`config.mk`:
```
export PLATFORM = ihp-sg13g2
export DESIGN_NAME = alu_share_arbiter_flat
export DESIGN_NICKNAME = d
export VERILOG_FILES = /design/src/rtl/alu_pkg.sv /design/src/rtl/alu_share_arbiter_if.sv /design/src/rtl/alu_share_arbiter_rr_arb2.sv /design/src/rtl/alu_share_arbiter.sv /design/src/flat_wrapper.sv
export SDC_FILE = /design/constraint.sdc
export NUM_CORES = 1
export LEC_CHECK = 0
export CORE_UTILIZATION = 57
export DETAILED_ROUTE_END_ITERATION = 8
export DONT_BUFFER_PORTS = 1
export PLACE_DENSITY = 0.77
export SYNTH_ARGS = -nofsm -noshare
export SYNTH_HDL_FRONTEND = slang
export SYNTH_SLANG_ARGS = --single-unit
```
`constraint.sdc`:
```
create_clock -name clk -period 1.4 [get_ports clk]
set_input_delay 0.28 -clock clk [delete_from_list [all_inputs] [get_ports clk]]
set_output_delay 0.28 -clock clk [all_outputs]
set_load 0.1 [all_outputs]
```
`src/rtl/alu_pkg.sv`:
```
// Opcode constants, arbiter state encoding and NZV flag write-mask helper
// shared by the ALU arbiter and its sub-blocks.
package alu_pkg;

  localparam logic [3:0] OP_ADD = 4'h0;
  localparam logic [3:0] OP_SUB = 4'h1;
  localparam logic [3:0] OP_XOR = 4'h2;
  localparam logic [3:0] OP_SLL = 4'h4;
  localparam logic [3:0] OP_SRA = 4'h5;
  localparam logic [3:0] OP_ROR = 4'h6;
  localparam logic [3:0] OP_B   = 4'hC;
  localparam logic [3:0] OP_BR  = 4'hD;
  localparam logic [3:0] OP_PCS = 4'hE;
  localparam logic [3:0] OP_HLT = 4'hF;

  typedef enum logic [1:0] {
    IDLE = 2'd0,
    EXEC = 2'd1,
    RESP = 2'd2
  } state_e;

  function automatic logic [2:0] flag_mask(input logic [3:0] op);
    logic [2:0] m;
    case (op)
      OP_ADD, OP_SUB:                 m = 3'b111;
      OP_XOR, OP_SLL, OP_SRA, OP_ROR: m = 3'b010;
      default:                        m = 3'b000;
    endcase
    return m;
  endfunction

  // B/BR/PCS/HLT occupy the top quarter of the opcode space.
  function automatic logic is_ctrl_op(input logic [3:0] op);
    return op[3:2] == 2'b11;
  endfunction

endpackage

```
`src/rtl/alu_share_arbiter_if.sv`:
```
// Request/response handshake bundle for one ALU requester port.
interface alu_share_arbiter_if #(
  parameter int DATA_W = 16,
  parameter int OP_W   = 4
);
  logic              valid;
  logic              ready;
  logic [OP_W-1:0]   op;
  logic [DATA_W-1:0] a;
  logic [DATA_W-1:0] b;
  logic              rsp_valid;
  logic              rsp_ready;
  logic [DATA_W-1:0] rsp_data;

  modport master (
    output valid, op, a, b, rsp_ready,
    input  ready, rsp_valid, rsp_data
  );

  modport slave (
    input  valid, op, a, b, rsp_ready,
    output ready, rsp_valid, rsp_data
  );
endinterface

```
`src/rtl/alu_share_arbiter_rr_arb2.sv`:
```
// Two-input round-robin grant; the pointer lives in the caller so the same
// block can serve other shared resources.
module rr_arb2 (
  input  logic [1:0] req_i,
  input  logic       ptr_i,
  input  logic       advance_i,
  output logic [1:0] gnt_o,
  output logic       ptr_nxt_o
);
  // On a tie ptr_i picks the winner; otherwise the lone requester wins.
  assign gnt_o[0] = req_i[0] & (~req_i[1] | ~ptr_i);
  assign gnt_o[1] = req_i[1] & (~req_i[0] |  ptr_i);

  assign ptr_nxt_o = advance_i ? gnt_o[0] : ptr_i;
endmodule

```
`src/rtl/alu_share_arbiter.sv`:
```
// Shares one ALU between the execute stage (port 0) and the auxiliary path
// (port 1). Optional grant counters are built when ALU_ARB_PERF_EN is defined.
module alu_share_arbiter
  import alu_pkg::*;
#(
  parameter int DATA_W = 16,
  parameter int OP_W   = 4
) (
  input  logic              clk,
  input  logic              rst,
  alu_share_arbiter_if.slave r0_if,
  alu_share_arbiter_if.slave r1_if,
  output logic [OP_W-1:0]   alu_op_o,
  output logic [DATA_W-1:0] alu_in1_o,
  output logic [DATA_W-1:0] alu_in2_o,
  input  logic [DATA_W-1:0] alu_result_i,
  output logic [2:0]        flag_wen_o,
  output logic              busy_o,
  output logic [15:0]       perf_cnt0_o,
  output logic [15:0]       perf_cnt1_o
);

  state_e            state_q, state_d;
  logic              owner_q, owner_d;
  logic              rr_ptr_q, rr_ptr_d;
  logic [OP_W-1:0]   op_q, op_d;
  logic [DATA_W-1:0] a_q, a_d, b_q, b_d, res_q, res_d;

  logic [1:0] req_valid;
  logic [1:0] gnt;
  logic       accept;
  logic       ptr_nxt;
  logic       idle;

  assign idle      = (state_q == IDLE);
  assign req_valid = {r1_if.valid, r0_if.valid};
  assign accept    = idle && (|req_valid) && !rst;
  assign busy_o    = !idle;

  rr_arb2 u_arb (
    .req_i     (req_valid),
    .ptr_i     (rr_ptr_q),
    .advance_i (accept),
    .gnt_o     (gnt),
    .ptr_nxt_o (ptr_nxt)
  );

  // Masked during reset so no requester sees a phantom acceptance.
  assign r0_if.ready = idle & gnt[0] & ~rst;
  assign r1_if.ready = idle & gnt[1] & ~rst;

  always_ff @(posedge clk or posedge rst) begin
    if (rst) begin
      state_q  <= IDLE;
      owner_q  <= 1'b0;
      rr_ptr_q <= 1'b0;
      op_q     <= '0;
      a_q      <= '0;
      b_q      <= '0;
      res_q    <= '0;
    end else begin
      state_q  <= state_d;
      owner_q  <= owner_d;
      rr_ptr_q <= rr_ptr_d;
      op_q     <= op_d;
      a_q      <= a_d;
      b_q      <= b_d;
      res_q    <= res_d;
    end
  end

  always_comb begin
    state_d            = state_q;
    owner_d            = owner_q;
    rr_ptr_d           = rr_ptr_q;
    op_d               = op_q;
    a_d                = a_q;
    b_d                = b_q;
    res_d              = res_q;
    alu_op_o           = '0;
    alu_in1_o          = '0;
    alu_in2_o          = '0;
    flag_wen_o         = 3'b000;
    r0_if.rsp_valid    = 1'b0;
    r0_if.rsp_data     = '0;
    r1_if.rsp_valid    = 1'b0;
    r1_if.rsp_data     = '0;
    case (state_q)
      IDLE: begin
        if (accept) begin
          owner_d  = gnt[1];
          op_d     = gnt[1] ? r1_if.op : r0_if.op;
          a_d      = gnt[1] ? r1_if.a  : r0_if.a;
          b_d      = gnt[1] ? r1_if.b  : r0_if.b;
          rr_ptr_d = ptr_nxt;
          state_d  = EXEC;
        end
      end
      EXEC: begin
        alu_op_o   = op_q;
        alu_in1_o  = a_q;
        alu_in2_o  = b_q;
        // Only the execute stage owns the architectural flags.
        flag_wen_o = owner_q ? 3'b000 : flag_mask(op_q);
        res_d      = is_ctrl_op(op_q) ? '0 : alu_result_i;
        state_d    = RESP;
      end
      RESP: begin
        if (!owner_q) begin
          r0_if.rsp_valid = 1'b1;
          r0_if.rsp_data  = res_q;
          if (r0_if.rsp_ready) state_d = IDLE;
        end else begin
          r1_if.rsp_valid = 1'b1;
          r1_if.rsp_data  = res_q;
          if (r1_if.rsp_ready) state_d = IDLE;
        end
      end
      default: state_d = IDLE;
    endcase
  end

`ifdef ALU_ARB_PERF_EN
  logic [1:0]       grant_pulse;
  logic [1:0][15:0] perf_cnt;

  assign grant_pulse = gnt & {2{accept}};

  for (genvar gi = 0; gi < 2; gi++) begin : g_perf
    logic [15:0] cnt_q, cnt_d;

    assign cnt_d = (grant_pulse[gi] && cnt_q != 16'hFFFF) ? cnt_q + 16'd1 : cnt_q;

    always_ff @(posedge clk or posedge rst) begin
      if (rst) cnt_q <= '0;
      else     cnt_q <= cnt_d;
    end

    assign perf_cnt[gi] = cnt_q;
  end

  assign perf_cnt0_o = perf_cnt[0];
  assign perf_cnt1_o = perf_cnt[1];
`else
  assign perf_cnt0_o = '0;
  assign perf_cnt1_o = '0;
`endif

endmodule

```
`src/flat_wrapper.sv`:
```
// flat-port wrapper written by rule: the top's interface ports become plain ports
module alu_share_arbiter_flat import alu_pkg::*;
#(
  parameter int DATA_W = 16,
  parameter int OP_W   = 4
)
  (clk, rst, alu_op_o, alu_in1_o, alu_in2_o, alu_result_i, flag_wen_o, busy_o, perf_cnt0_o, perf_cnt1_o, r0_if_valid, r0_if_op, r0_if_a, r0_if_b, r0_if_rsp_ready, r0_if_ready, r0_if_rsp_valid, r0_if_rsp_data, r1_if_valid, r1_if_op, r1_if_a, r1_if_b, r1_if_rsp_ready, r1_if_ready, r1_if_rsp_valid, r1_if_rsp_data);
  alu_share_arbiter_if #(.DATA_W(DATA_W), .OP_W(OP_W)) r0_if_i ();
  alu_share_arbiter_if #(.DATA_W(DATA_W), .OP_W(OP_W)) r1_if_i ();
  input  logic clk;
  input  logic rst;
  output logic [OP_W-1:0] alu_op_o;
  output logic [DATA_W-1:0] alu_in1_o;
  output logic [DATA_W-1:0] alu_in2_o;
  input  logic [DATA_W-1:0] alu_result_i;
  output logic [2:0] flag_wen_o;
  output logic busy_o;
  output logic [15:0] perf_cnt0_o;
  output logic [15:0] perf_cnt1_o;
  input wire logic [$bits(r0_if_i.valid)-1:0] r0_if_valid;
  input wire logic [$bits(r0_if_i.op)-1:0] r0_if_op;
  input wire logic [$bits(r0_if_i.a)-1:0] r0_if_a;
  input wire logic [$bits(r0_if_i.b)-1:0] r0_if_b;
  input wire logic [$bits(r0_if_i.rsp_ready)-1:0] r0_if_rsp_ready;
  output wire logic [$bits(r0_if_i.ready)-1:0] r0_if_ready;
  output wire logic [$bits(r0_if_i.rsp_valid)-1:0] r0_if_rsp_valid;
  output wire logic [$bits(r0_if_i.rsp_data)-1:0] r0_if_rsp_data;
  input wire logic [$bits(r1_if_i.valid)-1:0] r1_if_valid;
  input wire logic [$bits(r1_if_i.op)-1:0] r1_if_op;
  input wire logic [$bits(r1_if_i.a)-1:0] r1_if_a;
  input wire logic [$bits(r1_if_i.b)-1:0] r1_if_b;
  input wire logic [$bits(r1_if_i.rsp_ready)-1:0] r1_if_rsp_ready;
  output wire logic [$bits(r1_if_i.ready)-1:0] r1_if_ready;
  output wire logic [$bits(r1_if_i.rsp_valid)-1:0] r1_if_rsp_valid;
  output wire logic [$bits(r1_if_i.rsp_data)-1:0] r1_if_rsp_data;
  assign r0_if_i.valid = r0_if_valid;
  assign r0_if_i.op = r0_if_op;
  assign r0_if_i.a = r0_if_a;
  assign r0_if_i.b = r0_if_b;
  assign r0_if_i.rsp_ready = r0_if_rsp_ready;
  assign r0_if_ready = r0_if_i.ready;
  assign r0_if_rsp_valid = r0_if_i.rsp_valid;
  assign r0_if_rsp_data = r0_if_i.rsp_data;
  assign r1_if_i.valid = r1_if_valid;
  assign r1_if_i.op = r1_if_op;
  assign r1_if_i.a = r1_if_a;
  assign r1_if_i.b = r1_if_b;
  assign r1_if_i.rsp_ready = r1_if_rsp_ready;
  assign r1_if_ready = r1_if_i.ready;
  assign r1_if_rsp_valid = r1_if_i.rsp_valid;
  assign r1_if_rsp_data = r1_if_i.rsp_data;
  alu_share_arbiter #(.DATA_W(DATA_W), .OP_W(OP_W)) u_core (.clk(clk), .rst(rst), .r0_if(r0_if_i), .r1_if(r1_if_i), .alu_op_o(alu_op_o), .alu_in1_o(alu_in1_o), .alu_in2_o(alu_in2_o), .alu_result_i(alu_result_i), .flag_wen_o(flag_wen_o), .busy_o(busy_o), .perf_cnt0_o(perf_cnt0_o), .perf_cnt1_o(perf_cnt1_o));
endmodule
```
## Word-level counts from Yosys, hierarchy flattened

Index checks and enable logic that the tools add are counted.

| word-level totals | value |
|---|---|
| flip-flop bits (word level) | 56 |
| latch bits | 0 |
| RAM bits | 0 |
| memory bits (read-only) | 0 |
| output and inout bits | 108 |
| memories kept | 0 |

| operators by class | value |
|---|---|
| add/subtract/negate cells | 0 |
| multiply operators | 0 |
| divide/modulo/power cells | 0 |
| order comparisons | 0 |
| equal/unequal tests | 11 |
| shift operators | 0 |
| muxes and demuxes | 23 |
| bitwise gates (word level) | 12 |
| reductions and logical operators | 11 |

Operator list:

| cell | number |
|---|---|
| $mux 16 | 9 |
| $eq 4x3->1 const B | 3 |
| $mux 2 | 4 |
| $mux 4 | 2 |
| $and 1x1->1 | 6 |
| $mux 3 | 2 |
| $pmux 2 s3 | 1 |
| $pmux 3 s2 | 1 |
| $eq 2x2->1 const B | 2 |
| $eq 4x1->1 const B | 1 |
| $eq 4x2->1 const B | 1 |
| $logic_not 4->1 | 1 |
| $mux 1 | 4 |
| $not 1->1 | 4 |
| $reduce_or 2->1 | 2 |
| $reduce_or 4->1 | 1 |
| $ne 3x2->1 const B | 1 |
| $ne 3x3->1 const B | 1 |
| $reduce_and 3->1 | 1 |
| $eq 2x1->1 const B | 1 |
| $logic_and 1x1->1 | 2 |
| $logic_not 1->1 | 2 |
| $logic_not 2->1 | 1 |
| $ne 2x2->1 const B | 1 |
| 2 further kinds | 3 |

## Longest topological paths before layout

Gate-level depths: netlist of the first run.

| depth | value |
|---|---|
| depth after elaboration | 5 |
| mapped depth | 5 |

## Hierarchy

Synthesis of the first run repeated with hierarchy kept, for this count alone.

| unflattened totals | value |
|---|---|
| cells, all modules | 325 |
| area total of the unflattened synthesis | 5751.6 µm² |

By module, submodules not included:

| module | times used | cells an instance | area each (µm²) | seq. area each (µm²) |
|---|---|---|---|---|
| alu_share_arbiter | 1 | 318 | 5690.0 | 2743.4 |
| rr_arb2 | 1 | 7 | 61.7 | 0.0 |

## Worst setup path after synthesis of the first run

No wires, ideal clock.

| path | value |
|---|---|
| kind | flip-flop to output port |
| start | register u_core.state_q[0] |
| end | output port flag_wen_o[2] |
| arrival | 1932 ps |
| slack | -812 ps |
| stages on the path, launching flop included | 5 |
| buffers on the path | 1 |
| cell sequence | dfrbpq_1 nor2b_1 nand3_1 nor3_1 buf_1 |

| on the way | value |
|---|---|
| longest elaborated chain between the ends | 2 |

Ends and longest elaborated chain:

| what | RTL line | source |
|---|---|---|
| from (decl) | alu_share_arbiter.sv:23 | `state_e state_q, state_d;` |
| from (signal assigned) | alu_share_arbiter.sv:62 | `state_q <= state_d;` |
| $eq 2x1->1 | alu_share_arbiter.sv:88 | `case (state_q)` |
| $mux 3 | alu_share_arbiter.sv:88 |  |
| to (decl) | flat_wrapper.sv:16 | `output logic [2:0] flag_wen_o;` |

Every way passes these cells.

## Final worst setup path of the first run

| path | value |
|---|---|
| start | register u_core.state_q[0] |
| end | output port r0_if_rsp_data[6] |

| on the way | value |
|---|---|
| longest elaborated chain between the ends | 2 |

Ends and longest elaborated chain:

| what | RTL line | source |
|---|---|---|
| $eq 2x2->1 | alu_share_arbiter.sv:88 |  |
| $mux 16 | alu_share_arbiter.sv:88 |  |
| to (decl) | flat_wrapper.sv:27 | `output wire logic [$bits(r0_if_i.rsp_data)-1:0] r0_if_rsp_data;` |

Every way passes these cells.

==> summary.md, run 1 <==
The tools report the normalized max-slew margin as 79.9%. The fraction of the cycle the final worst path needs is 98.5%. The repair_antennas step left the layout with diodes totalling 0. The worst setup path is launched from a flop. The run finished with clean final reports. Cell leakage power: 202 nW. Synthesis handed over a netlist of 406 instances. The number of setup violations in the final report is 0, and the number of antenna violations at the first check in global routing is 0. During tapcell insertion the tool placed 0 well taps.

After detailed routing, the total wire length is 15,700 um. The clock drives 56 sinks. For this run, design rule violations remaining after detail routing come to 0. Data on the critical path arrives at its endpoint at 1100 ps. The type of the worst setup path was reg2out. The dominant synthesized flop cell was sg13g2_dfrbpq_1. After detailed placement, the total cell area comes to 7780 um^2.

In the final design database the tool counted 611 nets. Buffers inserted during clock tree synthesis total 9. The tools report the total count of max-transition violations in the final report as 0. The flop-to-flop setup slack came out at 140 ps. The area of the placeable core was 9910 um^2; the total of max-cap violations was 0. For the post-synthesis cell type count, the log shows 25. On the critical path, the stage with the largest delay is an instance of sg13g2_and2_2. In this run the power density over the cells is 953 nW/um^2.

The finished cells cover 8170 um^2. The count of input and output buffers was 0; the total of flip-flops plus latches after synthesis was 56. CTS built an H-tree with a depth of 3. The total overflow left after global routing is 0. After floorplanning, the core was divided into 26 placement rows. The signal on the critical path passes through nand2b_2, nor2_2, buf_2, and2_2. In this run the cell area of the synthesized design comes to 5850 um^2.

Counting I/O delays and the setup requirement, the final critical path takes 1380 ps. In the post-synthesis netlist, the biggest area contributors are sg13g2_dfrbpq_1, sg13g2_a221oi_1, sg13g2_inv_1. The die is 136 um tall. Dividing the detail-routed via count by the number of cells gives 5.87. The synthesized area divided by synthesized cell count came out at 14.4 um^2. The maximum fanout along the worst path was 6; the number of warnings printed during yosys synthesis was 1. The run gives 3,065 as the overall via count from detail_route. Routability-driven placement finished with a final weighted congestion of 0.595. The kind of cell with the highest combined delay on the critical path was simple AND/OR/NAND/NOR gates. The clock-pin transition on the worst setup and hold timing paths is 50 ps. STA classifies the critical path endpoint as an output pin.

For the number of max-fanout violations in the final report, the log shows 0. The die covers 18,600 um^2. Sequential cells were found to cover 46.9% of the synthesized design area. The tools report the filler cell count as 360.

The worst hold path belongs to the class in2reg. The number of endpoints with negative hold slack in the final report is 0. The run gives 241 as the first-iteration detailed-routing DRC count.

For the accumulated negative setup slack, the log shows 0 ps. Once the floorplan was initialized, standard cells occupied 59.1% of the core. The area share of the leading cell type in the synthesized netlist works out to 46.9%. The area overhead of the layout relative to synthesis was 39.6%.

The post-route netlist has 30.1% of its cells at a drive strength greater than 1. Entering global routing, the biggest net connects 9 pins. Setup repair after global routing could not meet its margin everywhere.

For the pin with the worst max-slew slack, the measured transition is 503 ps. The die is 136 um wide. The run gives 202 as the number of primary I/O pins. Post-route antenna net violation count: 0. The run gives 0.725 GHz as the maximum operating frequency. For this run, the total global-route usage over all layers was measured as 11.4%.

The most common library cell in the layout ignoring fill and taps was sg13g2_inv_1. After detailed routing, the average wire length per cell comes to 30.1 um. VDD sags by at most 13,200 uV. For the insertion delay of the later-clocked pin in the worst-skew pair, the log shows 230 ps.

The cell accounting for the most synthesized area was sg13g2_dfrbpq_1. The number of buffers between clock root and the deepest sink was 2; the maximum cell stage delay along the critical path was 260 ps. The run gives 4 as the first-pass detailed-route iteration total. The top cell types in the final layout, fill and taps aside, are sg13g2_inv_1, sg13g2_buf_1, sg13g2_dfrbpq_1.

The first global-routing pass estimated 23,200 um of wire. For the number of global-route vias before repair, the log shows 3,096. The required time of the critical path was 1120 ps.

Count of buffer and inverter cells on the critical path: 1. In this run the clock root is driven by a sg13g2_buf_4. The tools report the estimated wirelength of the detail-placed design as 13,100 um. TritonCTS built the clock tree. For the final database, setup skew stands at 5.82 ps.
kinds of logic (layout without fill, tap and decap cells):
| group | Yosys count | count (layout) | share of synthesized area [%] |
|---|---|---|---|
| mux | 1 | 1 | 0.310 |
| buf+inv | 154 | 239 | 19.4 |
| compound gates | 58 | 58 | 12.4 |
| flops | 56 | 56 | 46.9 |
| other cells | 1 | 32 | 0.124 |
| simple gates | 136 | 136 | 20.9 |
final cells by class:
cell class                      instances  area (um^2)  area share (%)
Clock buffer                           16          181            2.22
Inverter                               92          503            6.15
Multi-Input combinational cell        195         2140            26.2
Sequential cell                        56         2750            33.6
Tie cell                               32          232            2.84
Timing Repair Buffer                  131         2370            29.0
report_power, final:
group	switching, mW	internal, mW	total (mW)
clock	0.334	0.293	0.627
sequential	0.197	3.07	3.27
combinational	2.59	1.31	3.90
total	3.12	4.67	7.79
sequential cells by signal (all words and copies together), names as in the netlist:
name	cells
u_core.owner_q	1
u_core.state_q	2
u_core.res_q	16
u_core.op_q	4
u_core.b_q	16
u_core.rr_ptr_q	1
u_core.a_q	16
cells in the mapped netlist (2+ instances only):
cell type and number:
sg13g2_nand2_1 18, sg13g2_o21ai_1 19, sg13g2_nor2_1 37, sg13g2_a221oi_1 36, sg13g2_buf_8 10, sg13g2_a21oi_1 2
sg13g2_nor2b_1 2, sg13g2_nor4_1 36, sg13g2_buf_2 9, sg13g2_nand2b_1 2, sg13g2_inv_1 92, sg13g2_buf_1 42
sg13g2_and2_1 33, sg13g2_nor2_2 2, sg13g2_dfrbpq_1 56
per-stage QoR:
| stage | std cells | utilization (%) | power, mW | hold WS [ps] | worst slack, ps |
|---|---|---|---|---|---|
| 2_1_floorplan | 437 | - | 5.89 | 270 | -114 |
| 3_3_place_gp | 495 | 78.5 | 6.92 | 283 | 183 |
| 3_5_place_dp | 495 | 78.5 | 7.03 | 290 | 134 |
| 4_1_cts | 519 | 81.4 | 7.72 | 142 | -7.47 |
| 5_1_grt | 522 | 82.5 | 8.10 | 129 | -59.0 |
| 6_report | 522 | 82.5 | 7.79 | 149 | 21.2 |
worst paths after layout:
check / endpoint / from / depth (start not counted)
worst max-delay path: r0_if_rsp_data[6] / u_core.state_q[0]$_DFFE_PP0P_ / 4
worst min-delay path: u_core.res_q[7]$_DFFE_PP0P_ / alu_result_i[7] / 2
worst max register to register: u_core.b_q[1]$_DFFE_PP0P_ / u_core.state_q[1]$_DFFE_PP0P_ / 4
worst min register to register: u_core.res_q[5]$_DFFE_PP0P_ / u_core.res_q[5]$_DFFE_PP0P_ / 2
max in group asynchronous: u_core.a_q[4]$_DFFE_PP0P_ / rst / 3
min in group asynchronous: u_core.b_q[2]$_DFFE_PP0P_ / rst / 1
repair_timing:
action | 4_1_cts | 5_1_grt
hold buffers | 0 | 0
pin swaps | 2 | 3
resized for setup | 6 | 18
endpoints found under the setup margin | 41 | 56
setup buffers | 8 | 4
routing by layer:
metal   global-route usage (%)  vias up  wire length (um)
Metal3                    16.7      121              6660
Metal1                       -     1525                 -
Metal4                   0.331        3               787
Metal5                       0        -                11
Metal2                    30.0     1416              8260
Note: power is estimated with default switching activity, not from simulation.
==> run 2, diff against run 1 <==
- REMOVE_ABC_BUFFERS: not set -> 1
==> summary.md, run 2 (synthesized netlist as in run 1, its figures left out) <==
The worst reg2reg path depth came out at 13 (+9). The clock net sink count is 56 (unchanged), and the total count of max-transition violations in the final report is 0 (unchanged). Total clock buffers created by CTS: 9 (unchanged).

The fraction of the cycle the final worst path needs is 99.7% (+1.2 points), and the combined area of the multi-input logic cells is 2060 um^2 (-3.9%). The logs give 230 ps (about the same) for the insertion delay of the later-clocked pin in the worst-skew pair and 0 (unchanged) for the number of max-fanout violations in the final report. The count of input and output buffers works out to 0 (unchanged). The area of the placeable core was 9910 um^2 (unchanged); the global routing usage summed across all routing layers was 11.3% (-0.078 points). The tools report the tap cell instance count as 0 (unchanged). The post-route antenna net violation count is 0 (unchanged), and the normalized max-slew margin is 78.8% (-1.2 points). Overall via count from detail_route: 3,132 (+2.2%). In the layout the commonest cells are sg13g2_inv_1, sg13g2_buf_8, sg13g2_buf_1. STA classifies the critical path endpoint as an output pin. The accumulated negative setup slack is 0 ps (unchanged), and the via density per instance is 5.85 (-0.30%).

The largest registers in the layout are u_core.a_q x16, u_core.b_q x16, u_core.res_q x16. The tools report the number of buffers inserted by hold repair at cts as 0 (unchanged). The average routed wire per standard cell was 29.9 um (-0.76%). The logs give 5 (+1) for the first-pass detailed-route iteration total and 0 (unchanged) for the residual DRC count. The cell leakage power is 199 nW (-1.8%). The worst min-delay path startpoint is alu_result_i[1]. TritonCTS built the clock tree. Most common library cell in the layout ignoring fill and taps: sg13g2_inv_1.

The first-pass GRT wire length is 22,800 um (-2.0%), and the cell area power density is 958 nW/um^2 (+0.48%). The shortest clock period the worst path allows after layout came out at 1400 ps (+17.2 ps). The footprint of the flip-flops and latches was 2750 um^2 (unchanged); the maximum cell stage delay along the critical path was 210 ps (-50 ps).

Clock-pin transition on the worst setup and hold timing paths: 50 ps (about the same). Slowest cell on the critical path: sg13g2_dfrbpq_2. The width of the die is 136 um (unchanged). The tools report the source of the critical timing path as u_core.state_q[0]$_DFFE_PP0P_.

The tools report the post-route clock skew as 5.20 ps (-0.622 ps). The run gives 3 (unchanged) as the number of levels the H-tree was split into. The critical path goes through nand2b_2, nor2_2, buf_2, and2_2, buf_8. The number of setup violations in the final report was 0 (unchanged); the fraction of the core area covered by cells at the end of the flow was 81.2% (-1.3 points).

The flop-to-flop setup slack is 90 ps (-50 ps). The run gives 3,155 (+1.9%) as the number of global-route vias before repair. The critical path capture point was r1_if_rsp_data[5]. The critical path is of the reg2out type. The number of standard-cell rows in the floorplan is 26 (unchanged), and the share of layout cells above drive strength 1 is 25.6% (-4.5 points). Setup repair after global routing could not meet its margin everywhere. Clock tree synthesis selected as its root buffer the cell sg13g2_buf_4.

The filler cell count is 398 (+11%). For the diode insertion count for antenna repair, the log shows 0 (unchanged). Number of buffers between clock root and the deepest sink: 2 (unchanged). In this run the critical register-to-register path is launched from u_core.state_q[0]$_DFFE_PP0P_.

For the maximum operating frequency, the log shows 0.716 GHz (-1.2%). The run gives 336 (+39%) as the first-iteration detailed-routing DRC count. The tools report the critical path data arrival time as 1120 ps (+20 ps).

The flow ran to the end, and the final reports show no timing, DRC or antenna violations. The path class of the tightest hold or removal check is in2reg. The number of nets at the end of the flow is 631 (+3.3%). The worst register-to-register path ends at u_core.state_q[1]$_DFFE_PP0P_.

Die height: 136 um (unchanged). The starting density of the core is 59.1% (unchanged), and the transition time at the pin with the least slew margin is 532 ps (+29.5 ps). The maximum number of pins on one net before global-route repair was 9 (unchanged); the total global routing overflow was 0 (unchanged). The number of antenna violations at the first check in global routing is 0 (unchanged), and the maximum fanout along the worst path is 6 (unchanged). The routability congestion estimate from global placement was 0.590 (-0.89%); the required time of the critical path was 1120 ps (about the same).

The worst supply voltage drop on vdd was 9150 uV (-31%); the area overhead of the layout relative to synthesis was 37.4%. The tools report the aggregate routed wire length as 16,000 um (+1.7%). The tools report the startpoint type of the worst setup path as a flop. The tools report the number of endpoints with negative hold slack in the final report as 0 (unchanged). The logs give 202 (unchanged) for the number of primary I/O pins and 0 (unchanged) for the total of max-cap violations. The overall die area is 18,600 um^2 (unchanged). The estimated wirelength of the detail-placed design is 12,600 um (-4.0%).
run 2: changes by cell type in the layout (fill, tap and decap cells not counted), sizes merged:
cell	delta
buf	+13
run 2: final cells by class:
cell class / instances / area share, %
Timing Repair Buffer: 151 / 29.5
Inverter: 92 / 6.22
Sequential cell: 56 / 34.1
Clock buffer: 9 / 1.62
Multi-Input combinational cell: 195 / 25.6
Tie cell: 32 / 2.89
run 2: routing by layer:
metal | part of all wire, % | wire length, um | global-route usage [%]
Metal5 | 0 | 0 | 0
Metal4 | 3.5 | 553 | 0.0509
Metal3 | 44 | 7030 | 17.7
Metal2 | 53 | 8400 | 28.6
run 2: timing repair:
item / CTS / global route
setup buffers: 18 / 1
endpoints found under the setup margin: 60 / 79
pin swaps: 2 / 3
resized for setup: 28 / 63
run 2: worst min-delay path by stage:
stage                                   to  slack [ps]  depth (start not counted)
2_1_floorplan  u_core.res_q[0]$_DFFE_PP0P_         270                          2
3_3_place_gp   u_core.res_q[5]$_DFFE_PP0P_         280                          2
3_5_place_dp   u_core.res_q[2]$_DFFE_PP0P_         290                          2
4_1_cts        u_core.res_q[1]$_DFFE_PP0P_         150                          2
5_1_grt        u_core.res_q[1]$_DFFE_PP0P_         140                          2
6_report       u_core.res_q[1]$_DFFE_PP0P_         160                          2
run 2: critical path, delay by kind of cell (launching register included):
family                 cells  cell delay (ps)
DFF                        1              210
buffers and inverters      2              250
and+or+nand+nor            3              420
run 2: report_power, final:
part           switching (mW)  internal, mW
clock network           0.321         0.237
logic                    2.60          1.29
registers               0.186          3.07
run 2: through the flow:
| stage | hold slack (ps) | cell area, um^2 | power (mW) | setup slack, ps | cells |
|---|---|---|---|---|---|
| 2_1_floorplan | 270 | 5440 | 5.59 | -1140 | 375 |
| 3_3_place_gp | 283 | 7270 | 6.63 | 196 | 509 |
| 6_report | 158 | 8050 | 7.71 | 4.06 | 535 |
| 3_5_place_dp | 288 | 7270 | 6.72 | 104 | 509 |
| 5_1_grt | 138 | 8050 | 8.02 | -55.7 | 535 |
| 4_1_cts | 150 | 7730 | 7.42 | -17.0 | 536 |
==> run 3, diff against run 2 <==
- CORE_MARGIN: not set -> 25
- GPL_ROUTABILITY_DRIVEN: not set -> 1
==> summary.md, run 3 (synthesized netlist as in run 1, its figures left out) <==
The run finished, with violations left. The final reports fail on negative setup slack. The residual DRC count is 0 (unchanged).

The average routed wire per standard cell is 32.4 um (+8.5%), and the combined area of the multi-input logic cells is 2070 um^2 (+0.79%). The total count of max-transition violations in the final report is 0 (unchanged). The kind of cell with the highest combined delay on the critical path was simple AND/OR/NAND/NOR gates. The number of buffers inserted by hold repair at cts is 0 (unchanged), and the die height is 151 um (+11%). The run gives 10,400 uV (+14%) as the worst supply voltage drop on vdd. The final standard cell area without fillers is 7930 um^2 (-1.4%). The largest registers in the layout are u_core.a_q x16, u_core.b_q x16, u_core.res_q x16. The run gives 4 (-1) as the first-pass detailed-route iteration total.

The tools report the estimated wirelength of the detail-placed design as 14,300 um (+14%). STA classifies the critical path startpoint as a flop. The total of max-cap violations is 0 (unchanged). The most common library cell in the layout ignoring fill and taps is sg13g2_inv_1. The post-route clock skew came out at 7.10 ps (+1.90 ps).

The total clock buffers created by CTS came out at 9 (unchanged). The number of global-route vias before repair came out at 3,183 (+0.89%). The area overhead of the layout relative to synthesis is 35.6%.

Type of the worst setup path: reg2out. The cell area power density is 965 nW/um^2 (+0.78%), and the tap cell instance count is 0 (unchanged). The run gives 1180 ps (+60 ps) as the critical path data arrival time. In the layout the commonest cells are sg13g2_inv_1, sg13g2_buf_8, sg13g2_buf_1, sg13g2_dfrbpq_1. Number of antenna violations at the first check in global routing: 0 (unchanged). The tools report the first-iteration detailed-routing DRC count as 270 (-20%). The normalized max-slew margin was 82.4% (+3.7 points). The total global routing overflow was 0 (unchanged); the count of input and output buffers was 0 (unchanged).

The number of nets at the end of the flow came out at 628 (-0.48%). The first-pass GRT wire length was 25,200 um (+11%). The proportion of power drawn by flip-flops and latches was 42.7% (+0.4 points); the number of standard-cell rows in the floorplan was 26 (unchanged).

For the diode insertion count for antenna repair, the log shows 0 (unchanged). The transition time at the pin with the least slew margin is 440 ps (-91.8 ps), and the part of the total power dissipated in combinational logic is 50.0% (-0.5 points). The cell repeated most along the worst path is sg13g2_buf_8. The fraction of the cycle the final worst path needs is 104% (+4.3 points). The net switching power of the design is 3.11 mW (+0.18%), and the accumulated negative setup slack is -657 ps (-657 ps). In this run the clock root is driven by a sg13g2_buf_4. The run gives 2750 um^2 (unchanged) as the footprint of the flip-flops and latches. Setup repair after global routing could not meet its margin everywhere. The width of the die is 151 um (+11%), and the number of endpoints with negative hold slack in the final report is 0 (unchanged). The logs give 408 (+2.5%) for the filler cell count and 22,900 um^2 (+23%) for the overall die area.

The clock group share of total power is 7.3% (about the same). The share of layout cells above drive strength 1 works out to 26.1% (+0.52 points). The worst slack on hold paths was 156 ps (-2.52 ps). The endpoint kind of the worst setup timing path is an output pin. Class of the most critical hold timing path: in2reg.

For the number of primary I/O pins, the log shows 202 (unchanged). The tools report the total placed instance area as 7310 um^2 (+0.55%). For the final critical-path setup slack, the log shows -56.8 ps (-60.9 ps). The insertion delay of the later-clocked pin in the worst-skew pair came out at 240 ps (about the same).

The starting density of the core is 59.1% (unchanged), and the count of buffer and inverter cells on the critical path is 3 (+1). The critical path goes through nand2b_2, buf_1, nor2_2, buf_8, and2_1, buf_8. The maximum fanout along the worst path came out at 8 (+2).

The number of max-fanout violations in the final report was 0 (unchanged). The maximum cell stage delay along the critical path works out to 210 ps (about the same). The overall via count from detail_route was 3,097 (-1.1%); the cell leakage power was 202 nW (+1.6%).

The tools report the design internal power as 4.54 mW (-1.1%). The logs give 0 (unchanged) for the post-route antenna net violation count and 9910 um^2 (unchanged) for the area of the placeable core. The shortest clock period the worst path allows after layout is 1460 ps (+60.9 ps), and the required time of the critical path is 1120 ps (about the same). The via density per instance was 5.82 (-0.56%); the maximum number of pins on one net before global-route repair was 9 (unchanged). The fraction of the core area covered by cells at the end of the flow was 80.1% (-1.1 points). For the clock net sink count, the log shows 56 (unchanged).

The run gives 0.686 GHz (-4.2%) as the maximum operating frequency. Number of buffers between clock root and the deepest sink: 2 (unchanged). TritonCTS built the clock tree. The tools report the global routing usage summed across all routing layers as 9.95% (-1.3 points). The logs give 0.593 (+0.49%) for the routability congestion estimate from global placement and 15 (+15) for the number of setup violations in the final report. The slowest cell on the critical path is sg13g2_dfrbpq_2.

The aggregate routed wire length is 17,200 um (+7.9%). The clock-pin transition on the worst setup and hold timing paths is 50 ps (about the same), and the number of levels the H-tree was split into is 3 (unchanged). The fraction of power spent switching nets works out to 40.7% (+0.32 points).
==> run 3: through the flow <==
stage | worst slack, ps | total power, mW | instances
floorplan | -1140 | 5.59 | 375
global route | -145 | 8.00 | 532
finish | -56.8 | 7.66 | 532
global placement | 229 | 6.65 | 503
CTS | -1.19 | 7.40 | 530
detailed placement | 164 | 6.75 | 503
==> run 3: layout make-up <==
| cell class | instances | area share [%] |
|---|---|---|
| flip-flops and latches | 56 | 34.6 |
| tie cells | 32 | 2.93 |
| clock buffers | 9 | 1.65 |
| multi-input cells | 195 | 26.1 |
| repair buffers | 148 | 28.4 |
| inverters | 92 | 6.31 |
==> run 3: final timing paths <==
kind,start,end,slack [ps],depth (start not counted)
max,u_core.state_q[0]$_DFFE_PP0P_,r1_if_rsp_data[7],-60,6
min,r0_if_op[2],u_core.op_q[2]$_DFFE_PP0P_,160,2
max reg2reg,u_core.state_q[0]$_DFFE_PP0P_,u_core.state_q[1]$_DFFE_PP0P_,60,14
min reg2reg,u_core.res_q[14]$_DFFE_PP0P_,u_core.res_q[14]$_DFFE_PP0P_,310,2
max in group asynchronous,rst,u_core.b_q[15]$_DFFE_PP0P_,610,3
min in group asynchronous,rst,u_core.state_q[1]$_DFFE_PP0P_,290,1
==> run 3: power groups by stage <==
stage / Clock [mW] / Combinational [mW] / Sequential, mW
floorplan: 0 / 2.37 / 3.23
global placement: 0 / 3.39 / 3.26
detailed placement: 0 / 3.46 / 3.29
CTS: 0.566 / 3.58 / 3.26
global route: 0.626 / 4.05 / 3.32
finish: 0.561 / 3.83 / 3.27
==> run 3: metal layers <==
metal | GRT usage [%] | vias up | wire [um]
Metal4 | 0 | 0 | 575
Metal1 | - | 1564 | -
Metal3 | 16.1 | 110 | 7920
Metal5 | 0 | - | 0
Metal2 | 24.6 | 1423 | 8750
==> run 3: timing repair <==
action                     CTS  global route
pin swaps                    2             8
setup buffers               18             4
gates resized for setup     12            55
setup endpoints to repair   42            65
